==> src/rtl/opcode_encoder_if.sv <==
// Request/issue bundle for opcode_encoder: hot-line request handshake in,
// encoded opcode handshake out, plus error and occupancy status.
interface opcode_encoder_if #(
   parameter int unsigned LVL_W = 3
);
   logic [5:0]       req_hot;
   logic             req_valid;
   logic             req_ready;
   logic [4:0]       op_code;
   logic             op_valid;
   logic             op_ready;
   logic             err_sticky;
   logic [7:0]       err_count;
   logic [LVL_W-1:0] level;

   // Command producer / ALU front end side
   modport master (
      output req_hot, req_valid, op_ready,
      input  req_ready, op_code, op_valid, err_sticky, err_count, level
   );

   // Encoder side
   modport slave (
      input  req_hot, req_valid, op_ready,
      output req_ready, op_code, op_valid, err_sticky, err_count, level
   );
endinterface

==> src/rtl/opcode_encoder.sv <==
// One-hot command lines -> 5-bit ALU opcode, buffered in a DEPTH-entry FIFO.
// Optional macro OPCODE_ENCODER_PRIORITY_EN: multi-hot legal, lowest set bit wins.
module opcode_encoder #(
   parameter int unsigned DEPTH = 4,
   parameter int unsigned PTR_W = 2
) (
   input  logic             clock,
   input  logic             reset_n,
   opcode_encoder_if.slave  bus
);
   localparam int unsigned LVL_W = PTR_W + 1;
   localparam int unsigned HOT_W = 6;
   localparam int unsigned OP_W  = 5;
   localparam int unsigned CNT_W = 3;

   logic [OP_W-1:0]  mem_q [DEPTH];
   logic [PTR_W-1:0] rd_ptr_q, rd_ptr_d;
   logic [PTR_W-1:0] wr_ptr_q, wr_ptr_d;
   logic [LVL_W-1:0] level_q, level_d;
   logic             err_sticky_q, err_sticky_d;
   logic [7:0]       err_count_q, err_count_d;

   logic [CNT_W-1:0] ones;
   logic [OP_W-1:0]  enc;
   logic             found;
   logic             legal;
   logic             accept;
   logic             push;
   logic             pop;
   logic             bad_req;

   // Count set bits and locate the lowest one in a single pass
   always_comb begin
      ones  = '0;
      enc   = '0;
      found = 1'b0;
      for (int i = 0; i < int'(HOT_W); i++) begin
         if (bus.req_hot[i]) begin
            ones = ones + CNT_W'(1);
            if (!found) begin
               enc   = OP_W'(i);
               found = 1'b1;
            end
         end
      end
   end

`ifdef OPCODE_ENCODER_PRIORITY_EN
   assign legal = found;
`else
   assign legal = (ones == CNT_W'(1));
`endif

   // Pop is evaluated first so a full FIFO can accept in the same cycle it drains
   assign pop           = (level_q != '0) && bus.op_ready;
   assign bus.req_ready = reset_n &&
                          ((level_q < LVL_W'(DEPTH)) || pop);
   assign accept        = bus.req_valid && bus.req_ready;
   assign push          = accept && legal;
   assign bad_req       = accept && !legal;

   always_comb begin
      rd_ptr_d     = rd_ptr_q;
      wr_ptr_d     = wr_ptr_q;
      level_d      = level_q;
      err_sticky_d = err_sticky_q;
      err_count_d  = err_count_q;
      if (pop)  rd_ptr_d = rd_ptr_q + PTR_W'(1);
      if (push) wr_ptr_d = wr_ptr_q + PTR_W'(1);
      level_d = level_q + LVL_W'(push) - LVL_W'(pop);
      if (bad_req) begin
         err_sticky_d = 1'b1;
         if (err_count_q != 8'hFF) err_count_d = err_count_q + 8'd1;
      end
   end

   always_ff @(posedge clock) begin
      if (!reset_n) begin
         rd_ptr_q     <= '0;
         wr_ptr_q     <= '0;
         level_q      <= '0;
         err_sticky_q <= 1'b0;
         err_count_q  <= '0;
         for (int i = 0; i < int'(DEPTH); i++) mem_q[i] <= '0;
      end else begin
         rd_ptr_q     <= rd_ptr_d;
         wr_ptr_q     <= wr_ptr_d;
         level_q      <= level_d;
         err_sticky_q <= err_sticky_d;
         err_count_q  <= err_count_d;
         if (push) mem_q[wr_ptr_q] <= enc;
      end
   end

   assign bus.op_code    = mem_q[rd_ptr_q];
   assign bus.op_valid   = (level_q != '0);
   assign bus.err_sticky = err_sticky_q;
   assign bus.err_count  = err_count_q;
   assign bus.level      = level_q;
endmodule

==> src/flat_wrapper.sv <==
// flat-port wrapper written by rule: the top's interface ports become plain ports
module opcode_encoder_flat 
#(
   parameter int unsigned DEPTH = 4,
   parameter int unsigned PTR_W = 2
)
  (clock, reset_n, bus_req_hot, bus_req_valid, bus_op_ready, bus_req_ready, bus_op_code, bus_op_valid, bus_err_sticky, bus_err_count, bus_level);
  opcode_encoder_if #(.LVL_W(PTR_W + 1)) bus_i ();
  input  logic clock;
  input  logic reset_n;
  input wire logic [$bits(bus_i.req_hot)-1:0] bus_req_hot;
  input wire logic [$bits(bus_i.req_valid)-1:0] bus_req_valid;
  input wire logic [$bits(bus_i.op_ready)-1:0] bus_op_ready;
  output wire logic [$bits(bus_i.req_ready)-1:0] bus_req_ready;
  output wire logic [$bits(bus_i.op_code)-1:0] bus_op_code;
  output wire logic [$bits(bus_i.op_valid)-1:0] bus_op_valid;
  output wire logic [$bits(bus_i.err_sticky)-1:0] bus_err_sticky;
  output wire logic [$bits(bus_i.err_count)-1:0] bus_err_count;
  output wire logic [$bits(bus_i.level)-1:0] bus_level;
  assign bus_i.req_hot = bus_req_hot;
  assign bus_i.req_valid = bus_req_valid;
  assign bus_i.op_ready = bus_op_ready;
  assign bus_req_ready = bus_i.req_ready;
  assign bus_op_code = bus_i.op_code;
  assign bus_op_valid = bus_i.op_valid;
  assign bus_err_sticky = bus_i.err_sticky;
  assign bus_err_count = bus_i.err_count;
  assign bus_level = bus_i.level;
  opcode_encoder #(.DEPTH(DEPTH), .PTR_W(PTR_W)) u_core (.clock(clock), .reset_n(reset_n), .bus(bus_i));
endmodule
==> config.mk <==
export PLATFORM = asap7
export DESIGN_NAME = opcode_encoder_flat
export DESIGN_NICKNAME = d
export VERILOG_FILES = /design/src/rtl/opcode_encoder_if.sv /design/src/rtl/opcode_encoder.sv /design/src/flat_wrapper.sv
export SDC_FILE = /design/constraint.sdc
export NUM_CORES = 1
export LEC_CHECK = 0
export ABC_AREA = 1
export BUFFER_PORTS_ARGS = -buffer_cell BUFx2_ASAP7_75t_R
export CAP_MARGIN = 15
export CORE_ASPECT_RATIO = 0.6
export CORE_MARGIN = 1
export CORE_UTILIZATION = 25
export CORNER = BC
export DETAILED_ROUTE_END_ITERATION = 16
export GPL_TIMING_DRIVEN = 0
export PLACE_DENSITY_LB_ADDON = 0.05
export SYNTH_ARGS = -nofsm -noshare
export SYNTH_HDL_FRONTEND = slang
export SYNTH_SLANG_ARGS = --single-unit
export TNS_END_PERCENT = 5
==> constraint.sdc <==
# times in ps, capacitances in fF
create_clock -name clock -period 180 [get_ports clock]
set_clock_uncertainty 5 [all_clocks]
set_input_delay 18 -clock clock [delete_from_list [all_inputs] [get_ports clock]]
set_output_delay 18 -clock clock [all_outputs]
set_load 0.5 [all_outputs]
# [After elaboration in Yosys (flattened, before gate mapping)]
# Memories as Yosys holds them, arrays and structs flattened. A register that Yosys moved wholly into a read port is not among the register bits.
# Cells that the tools add are included.
[word_totals] reg_bits=16 mem_bits_rw=20 input_bits=10 out_inout_bits=19 memories=1
[mem_list] memory="u_core.mem_q" words=4 width=5 rd=1 rd_clocked_by_memory_dff=1 wr=4 line_no="opcode_encoder.sv:16" rtl="logic [OP_W-1:0] mem_q [DEPTH];"
[classes] n_addsub=10 order_cmp=1 eq_ne=2 n_mux=30 reduce_logical=10
[ops] cell="5-bit two-way mux" n=10
[ops] cell="3-bit two-way mux" n=5
[ops] cell="3-bit by 1-bit adder with 3-bit output, second input constant" n=4
[ops] cell="1-bit two-way mux" n=12
[ops] cell="8-bit by 1-bit adder with 8-bit output, second input constant" n=1
[ops] cell="8-bit != test, second input constant" n=1
[ops] cell="2-bit two-way mux" n=3
[ops] cell="1-bit logical AND" n=5
[ops] cell="5-bit OR reduction" n=1
[ops] cell="2-bit by 1-bit adder with 2-bit output, second input constant" n=2
[ops] cell="3-bit by 1-bit adder with 3-bit output" n=1
[ops] cell="3-bit by 1-bit == test with 1-bit output, second input constant" n=1
[ops] cell="3-bit < comparator, second input constant" n=1
[ops] cell="3-bit nonzero test" n=1
[ops] cell="3-bit by 1-bit subtractor with 3-bit output" n=1
[ops] cell="1-bit by 1-bit adder with 2-bit output, second input constant" n=1
[ops] cell="2-bit AND reduction" n=1
[ops] cell="1-bit zero test" n=1
[ops] cell="1-bit logical OR" n=1

# [Longest topological paths before layout]
# Gate-level depths: netlist (run 1).
[logic_depth] word_depth=18 depth_mapped=11

# [Worst setup path after synthesis (run 1)]
# No wires, ideal clock.
[synth_timing] path_type="reg-to-reg" from="register u_core.level_q[0], in the netlist u_core.bus.level[0]" to="register u_core.level_q[1], in the netlist u_core.bus.level[1]" setup_time_ps=14.5 arrival_ps=188.8 required_time_ps=160.5 slack_ps=-28.2 path_stages_with_launch=10 period_less_slack_ps=208.2 path_cell_list="DFFHQNx1 INVx1 OR3x2 AND2x4 NAND2x2 OAI21x1 NAND2x1 INVx1 FAx1 NOR2x1"
[synth_via] elab_chain_len=8
[synth_rtl] item="start, declared" line_no="opcode_encoder.sv:19" rtl="logic [LVL_W-1:0] level_q, level_d;"
[synth_rtl] item="start signal, assigned" line_no="opcode_encoder.sv:88" rtl="level_q <= level_d;"
[synth_rtl] item="3-bit nonzero test *"
[synth_rtl] item="net bus_op_valid" line_no="flat_wrapper.sv:16" rtl="output wire logic [$bits(bus_i.op_valid)-1:0] bus_op_valid;"
[synth_rtl] item="1-bit logical AND *" line_no="opcode_encoder.sv:55" rtl="assign pop = (level_q != '0) && bus.op_ready;"
[synth_rtl] item="1-bit logical OR" line_no="opcode_encoder.sv:57" rtl="((level_q < LVL_W'(DEPTH)) || pop);"
[synth_rtl] item="1-bit logical AND" line_no="opcode_encoder.sv:56" rtl="assign bus.req_ready = reset_n &&"
[synth_rtl] item="1-bit logical AND" line_no="opcode_encoder.sv:58" rtl="assign accept = bus.req_valid && bus.req_ready;"
[synth_rtl] item="1-bit logical AND" line_no="opcode_encoder.sv:59" rtl="assign push = accept && legal;"
[synth_rtl] item="3-bit by 1-bit adder with 3-bit output" line_no="opcode_encoder.sv:70" rtl="level_d = level_q + LVL_W'(push) - LVL_W'(pop);"
[synth_rtl] item="3-bit by 1-bit subtractor with 3-bit output *" line_no="opcode_encoder.sv:70"
# The timed path passes the listed nets; every way through them passes the cells marked *.
# A chain may end at the register's enable or synchronous reset.

# [Final worst setup path (run 1)]
[layout_timing] from="register u_core.level_q[1], in the netlist u_core.bus.level[1]" to="register u_core.level_q[1], in the netlist u_core.bus.level[1]"
[layout_via] elab_chain_len=8
[layout_rtl] item="parallel branches: the longest is 7 deep, another holds 3-bit < comparator"
[layout_rtl] item="3-bit by 1-bit subtractor with 3-bit output *" line_no="opcode_encoder.sv:70"
# Mark *: on every way between the ends.

==> results of run 1 <==
[state kept, by name, summed over array words and instances, names as in the netlist, named ones only]
signal / flops
u_core.bus.err_sticky: 1
u_core.wr_ptr_q: 2
u_core.rd_ptr_q: 2
u_core.bus.err_count: 8
u_core.bus.level: 3
u_core.mem_q: 12
[cell families (layout without fill, tap and decap cells)]
group,count (synthesis),after routing
simple gates,78,78
flops,30,30
xor+xnor,6,6
compound gates,58,58
fa+ha+maj,2,2
other cells,1,2
buf+inv,42,84
[how the worst max path moves through the flow]
stage	start	endpoint	slack (ps)	cells past startpoint
after floorplan	u_core.bus.level[0]	u_core.bus.level[1]	-28	9
after global placement	bus_req_hot[1]	u_core.bus.level[2]	-44	11
after detailed placement	bus_req_hot[1]	u_core.bus.level[2]	-43	11
after CTS	u_core.bus.level[1]	u_core.bus.level[1]	-26	9
after global routing	u_core.bus.level[1]	u_core.bus.level[1]	-31	9
final	u_core.bus.level[1]	u_core.bus.level[1]	-23	9
[cell type report]
class                   count  area (um^2)  area share (%)
multi-input cells         144        17.07           50.41
well taps                  60        1.750           5.166
inverters                  35        1.750           5.166
flip-flops and latches     30        8.763           25.87
clock inverters             1      0.07290          0.2152
clock buffers               7       0.9769           2.884
repair buffers             34        2.668           7.878
plain buffers               7       0.7290           2.152
tie cells                   2      0.08748          0.2583
[layout by cell type, fill, tap and decap left out]
master     n
AND2x2     2
AND2x4     2
AND3x1     5
AO21x1    14
AO21x2     1
AO31x2     1
AOI21x1   11
AOI22x1    2
BUFx12     2
BUFx2     29
BUFx3      8
BUFx4      5
BUFx6f     4
DFFHQNx1  29
DFFHQNx2   1
FAx1       1
INVx1     29
INVx2      2
INVx3      3
INVx5      1
INVx6      1
MAJx2      1
NAND2x1   16
NAND2x2    9
NAND3x1   17
NAND3x2    1
NOR2x1    14
NOR2x2     7
OA21x2     5
OAI21x1   24
OR2x2      4
OR3x2      1
TIELOx1    2
XOR2x2     6
[critical path, stage by stage, from the launching register on]
cell and delay (ps):
DFFHQNx1 48, INVx1 11, OR3x2 27, AND2x4 17, NAND2x2 10, OAI21x1 10, NAND2x1 11, INVx1 10
FAx1 35, NOR2x1 11
[per-layer routing]
layer | wire length [um] | part of all wire (%)
M7 | 0 | 0
M6 | 0 | 0
M5 | 20 | 3.7
M4 | 29 | 5.3
M3 | 179 | 33
M2 | 317 | 58
[power by group through the flow]
stage                     Combinational [mW]  Clock (mW)  Sequential, mW
final                                  0.300       0.239           0.317
after global routing                   0.314       0.254           0.318
after CTS                              0.301       0.243           0.317
after detailed placement               0.259           0           0.327
after global placement                 0.259           0           0.328
after floorplan                        0.199           0           0.323
[per-stage QoR]
step | area (um^2) | setup TNS [ps] | std cells | hold WS, ps | utilization, %
floorplan | 28.31 | -214.4 | 218 | 27.61 | -
global placement | 31.81 | -621.8 | 302 | 30.28 | 28.75
detailed placement | 31.81 | -583.1 | 302 | 30.39 | 28.75
CTS | 33.85 | -215.9 | 320 | 0.4597 | 30.59
global route | 33.87 | -400.0 | 320 | 0.4511 | 30.61
finish | 33.87 | -200.6 | 320 | 1.224 | 30.61
[repair_timing]
| item | in CTS | in global routing |
|---|---|---|
| hold buffers | 2 | 0 |
| setup buffers | 8 | 0 |
| pin swaps | 9 | 3 |
| resized for setup | 6 | 1 |
| endpoints found under the hold margin | 13 | 0 |
| endpoints found under the setup margin | 22 | 28 |
==> results.json, run 1 <==
{
  "status": "complete, but fails checks",
  "violations": "negative setup slack",
  "n_antenna_cell": 0,
  "synth-simple-area-share_pct": 33.01,
  "htree_levels": 2,
  "use_m3_pct": 6.186,
  "p_total_uw": 855.4,
  "comb_power_share_pct": 35.0,
  "yosys.area.top_type": "DFFHQNx1",
  "setup_ws_ps": -22.99,
  "coreArea_um2": 110.7,
  "intPower_uw": 594.7,
  "place_congestion": 0.5080,
  "grt_usage_pct": 4.589,
  "peakVddDrop_uv": 4753,
  "drcViolationCount": 0,
  "ys_async_sr_fraction_pct": 0,
  "r2r_end": "u_core.bus.level[1]",
  "synth_compound_area_share_pct": 22.74,
  "yosys_register_bits": 30,
  "startpoint_type": "register",
  "grt_pass1_wl_um": 892,
  "final_layout_size_suffix_gt1_share_pct": 36.92,
  "firstDrtPassIters": 2,
  "power_leakage_nw": 21.60,
  "fmax_mhz": 4926,
  "drv_slew": 0,
  "syn_inst": 217,
  "clkSinkCount": 30,
  "hp-start": "reset_n",
  "worstSkewPairLatency_ps": 41,
  "drtAntennaViolNets": 0,
  "synthDistinctLibCells": 29,
  "rows": 30,
  "path_clk_slew_ps": 17,
  "maxCapViolCount": 0,
  "layout.nets": 270,
  "cts_tree": "built",
  "finalWirelength_um": 546,
  "cp.required_ps": 209,
  "critPathMaxFanout": 3,
  "syn_area_um2": 28.27,
  "yosys_warnings": 1,
  "tightest_slew_ps": 55.78,
  "io_buffers": 24,
  "cp.arrival_ps": 232,
  "hold_path_end": "u_core.rd_ptr_q[1]",
  "viasPerCell": 5.625,
  "rsz0062_at_grt": "yes",
  "fill_cells": 533,
  "drtIter0Drc": 39,
  "critical_path_class": "reg -> reg",
  "synth.top_cells.by_count": "30 x DFFHQNx1, 30 x INVx1, 24 x OAI21x1",
  "grt_pass1_vias": 1758,
  "ys.flop_type": "DFFHQNx1",
  "synthAdderAreaFrac_pct": 1.186,
  "seq_area_frac_synth_pct": 30.94,
  "grt_max_degree": 11,
  "cts_root_buffer": "BUFx4",
  "die_h_um": 10.24,
  "fin_crit_ps": 203.0,
  "yosysTopAreaCellShare_pct": 30.94,
  "synth_comb_area_leader": "simple AND/OR/NAND/NOR gates",
  "dieArea_um2": 161.0,
  "vias": 1800,
  "p_switching_uw": 260.6,
  "power.share.clock_pct": 27.9,
  "synthToLayoutAreaGrowth_pct": 19.80,
  "rrSetupSlack_ps": -23,
  "r2r-start": "u_core.bus.level[1]",
  "hpwl_um": 441.7,
  "overflow": 0,
  "relSlewSlack_pct": 82.57,
  "yosys-top-cells-area": "DFFHQNx1 31%, OAI21x1 9.9%, NAND3x1 9.6%",
  "place_ws_ps": -42.66,
  "start_util_pct": 25.55,
  "dieWidth_um": 15.73,
  "cts_buffer_depth": 2,
  "fin_crit_sh_pct": 112.8,
  "synth.avg_cell_area_um2": 0.1303,
  "rr_worst_depth": 9,
  "ios": 29,
  "switching_share_pct": 30.47,
  "hold_viol": 0,
  "grt_busiest_layer": "M2",
  "numCtsBuffers": 5,
  "m2_usage_pct": 13.13,
  "setup_viol": 18,
  "hp-class": "in -> reg",
  "wire_per_inst_um": 1.706,
  "use_m4_pct": 1.844,
  "power_frac_seq_pct": 37.0,
  "power_density_nw_per_um2": 25250,
  "synth_xor_area_share_pct": 3.404,
  "hold_depth": 3,
  "endpoint_kind": "register"
}
(Power assumes the default switching activity.)
==> inputs of run 2 (changes only) <==
--- a/config.mk
+++ b/config.mk
@@ -15,6 +15,7 @@
 export DETAILED_ROUTE_END_ITERATION = 16
 export GPL_TIMING_DRIVEN = 0
 export PLACE_DENSITY_LB_ADDON = 0.05
+export RECOVER_POWER = 100
 export SYNTH_ARGS = -nofsm -noshare
 export SYNTH_HDL_FRONTEND = slang
 export SYNTH_SLANG_ARGS = --single-unit
==> results.json, run 2 (synthesis results as in run 1) <==
{
  "final_layout_size_suffix_gt1_share_pct": 36.15,
  "final_cell_area_um2": 33.77,
  "vias": 1801,
  "worstSkewPairLatency_ps": 41,
  "synthToLayoutAreaGrowth_pct": 19.44,
  "viasPerCell": 5.628,
  "cts_buffer_depth": 2,
  "drtAntennaViolNets": 0,
  "fin_util_pct": 30.51,
  "rows": 30,
  "place_congestion": 0.5080,
  "cp.arrival_ps": 232,
  "dieWidth_um": 15.73,
  "final_common_cell": "INVx1",
  "p_total_uw": 853.6,
  "endpoint_kind": "register",
  "setup_viol": 19,
  "drv_slew": 0,
  "final_cell_mix": "31 x INVx1, 30 x BUFx2, 29 x DFFHQNx1",
  "fin_crit_ps": 202.9,
  "n_antenna_cell": 0,
  "peakVddDrop_uv": 4747,
  "grt_pass1_wl_um": 892,
  "drtIter0Drc": 36,
  "finalWirelength_um": 546,
  "io_buffers": 24,
  "postPlaceCellArea_um2": 31.81,
  "maxCapViolCount": 0,
  "hp-start": "reset_n",
  "power_density_nw_per_um2": 25280,
  "grt_pass1_vias": 1758,
  "startpoint": "u_core.bus.level[1]",
  "firstDrtPassIters": 2,
  "regMostFlops": "u_core.mem_q",
  "hold_viol": 0,
  "fmax_mhz": 4928,
  "layout.nets": 270,
  "drcViolationCount": 0,
  "tightest_slew_ps": 55.77,
  "critical_path_class": "reg -> reg",
  "cp.required_ps": 209,
  "numCtsBuffers": 5,
  "multi_input_area_um2": 17.07,
  "overflow": 0,
  "startpoint_type": "register",
  "critPathMaxFanout": 3,
  "grt_usage_pct": 4.589,
  "power_leakage_nw": 21.45,
  "status": "complete, but fails checks",
  "violations": "negative setup slack",
  "setup_ws_ps": -22.91,
  "path_clk_slew_ps": 17,
  "die_h_um": 10.24,
  "ios": 29,
  "clkSinkCount": 30,
  "seqCellArea_um2": 8.763,
  "coreArea_um2": 110.7,
  "dieArea_um2": 161.0,
  "r2r-start": "u_core.bus.level[1]",
  "relSlewSlack_pct": 82.57,
  "cts_tree": "built",
  "finalHoldWorstSlack_ps": 1.325,
  "largest_register_ffs": 12,
  "hpwl_um": 441.7,
  "start_util_pct": 25.55,
  "fin_crit_sh_pct": 112.7,
  "grt_max_degree": 11,
  "cts_root_buffer": "BUFx4",
  "htree_levels": 2,
  "tns_ps": -220.4,
  "rsz0062_at_grt": "yes",
  "wire_per_inst_um": 1.706,
  "fill_cells": 536,
  "hp-class": "in -> reg"
}
## run 2: cell count changes in the layout (fill, tap and decap cells not counted)
cell,before,now
INVx1,29,31
INVx2,2,0
BUFx2,29,30
BUFx6f,4,3
## run 2: worst max-delay path: stages, from the launching register on
cell      delay [ps]
DFFHQNx1          48
INVx1             11
OR3x2             27
AND2x4            17
NAND2x2           10
OAI21x1           10
NAND2x1           11
INVx1             10
FAx1              35
NOR2x1            11
## run 2: area by class of cell
cell class	count	area share, %
Clock buffer	7	2.893
Multi-Input combinational cell	144	50.56
Tie cell	2	0.2591
Sequential cell	30	25.95
Clock inverter	1	0.2159
Timing Repair Buffer	34	7.858
Inverter	35	5.095
Buffer	7	1.986
Tap cell	60	5.181
## run 2: routing by layer
metal	global-route usage (%)	wire length [um]	up-vias	share of wire, %
M2	13.13	319	966	58
M1	-	-	772	-
M5	1.453	20	0	3.7
M3	6.186	177	43	32
M4	1.844	29	20	5.3
M7	0	0	-	0
M6	0	0	0	0
## run 2: what timing repair did
action	in CTS	in global routing
resized for setup	6	1
setup endpoints to repair	22	28
setup buffers	8	0
hold buffers	2	0
pin swaps	9	3
endpoints found under the hold margin	13	0
## run 2: where the power goes
part / switching, mW / total (mW) / internal, mW
registers: 0.0237 / 0.317 / 0.293
clock network: 0.0951 / 0.239 / 0.144
logic: 0.141 / 0.298 / 0.157
total: 0.260 / 0.854 / 0.594
## run 2: path summary, 6_finish.rpt
path / end / slack, ps / cells past startpoint
setup / recovery: u_core.bus.level[1] / -23 / 9
hold / removal: u_core.rd_ptr_q[1] / 1 / 3
setup reg to reg: u_core.bus.level[1] / -23 / 9
hold reg to reg: u_core.mem_q[2][1] / 31 / 1
## run 2: metrics by stage
stage | instances | setup slack [ps]
2_1_floorplan | 218 | -28.25
3_3_place_gp | 302 | -43.90
3_5_place_dp | 302 | -42.66
4_1_cts | 320 | -26.35
5_1_grt | 320 | -30.67
6_report | 320 | -22.91
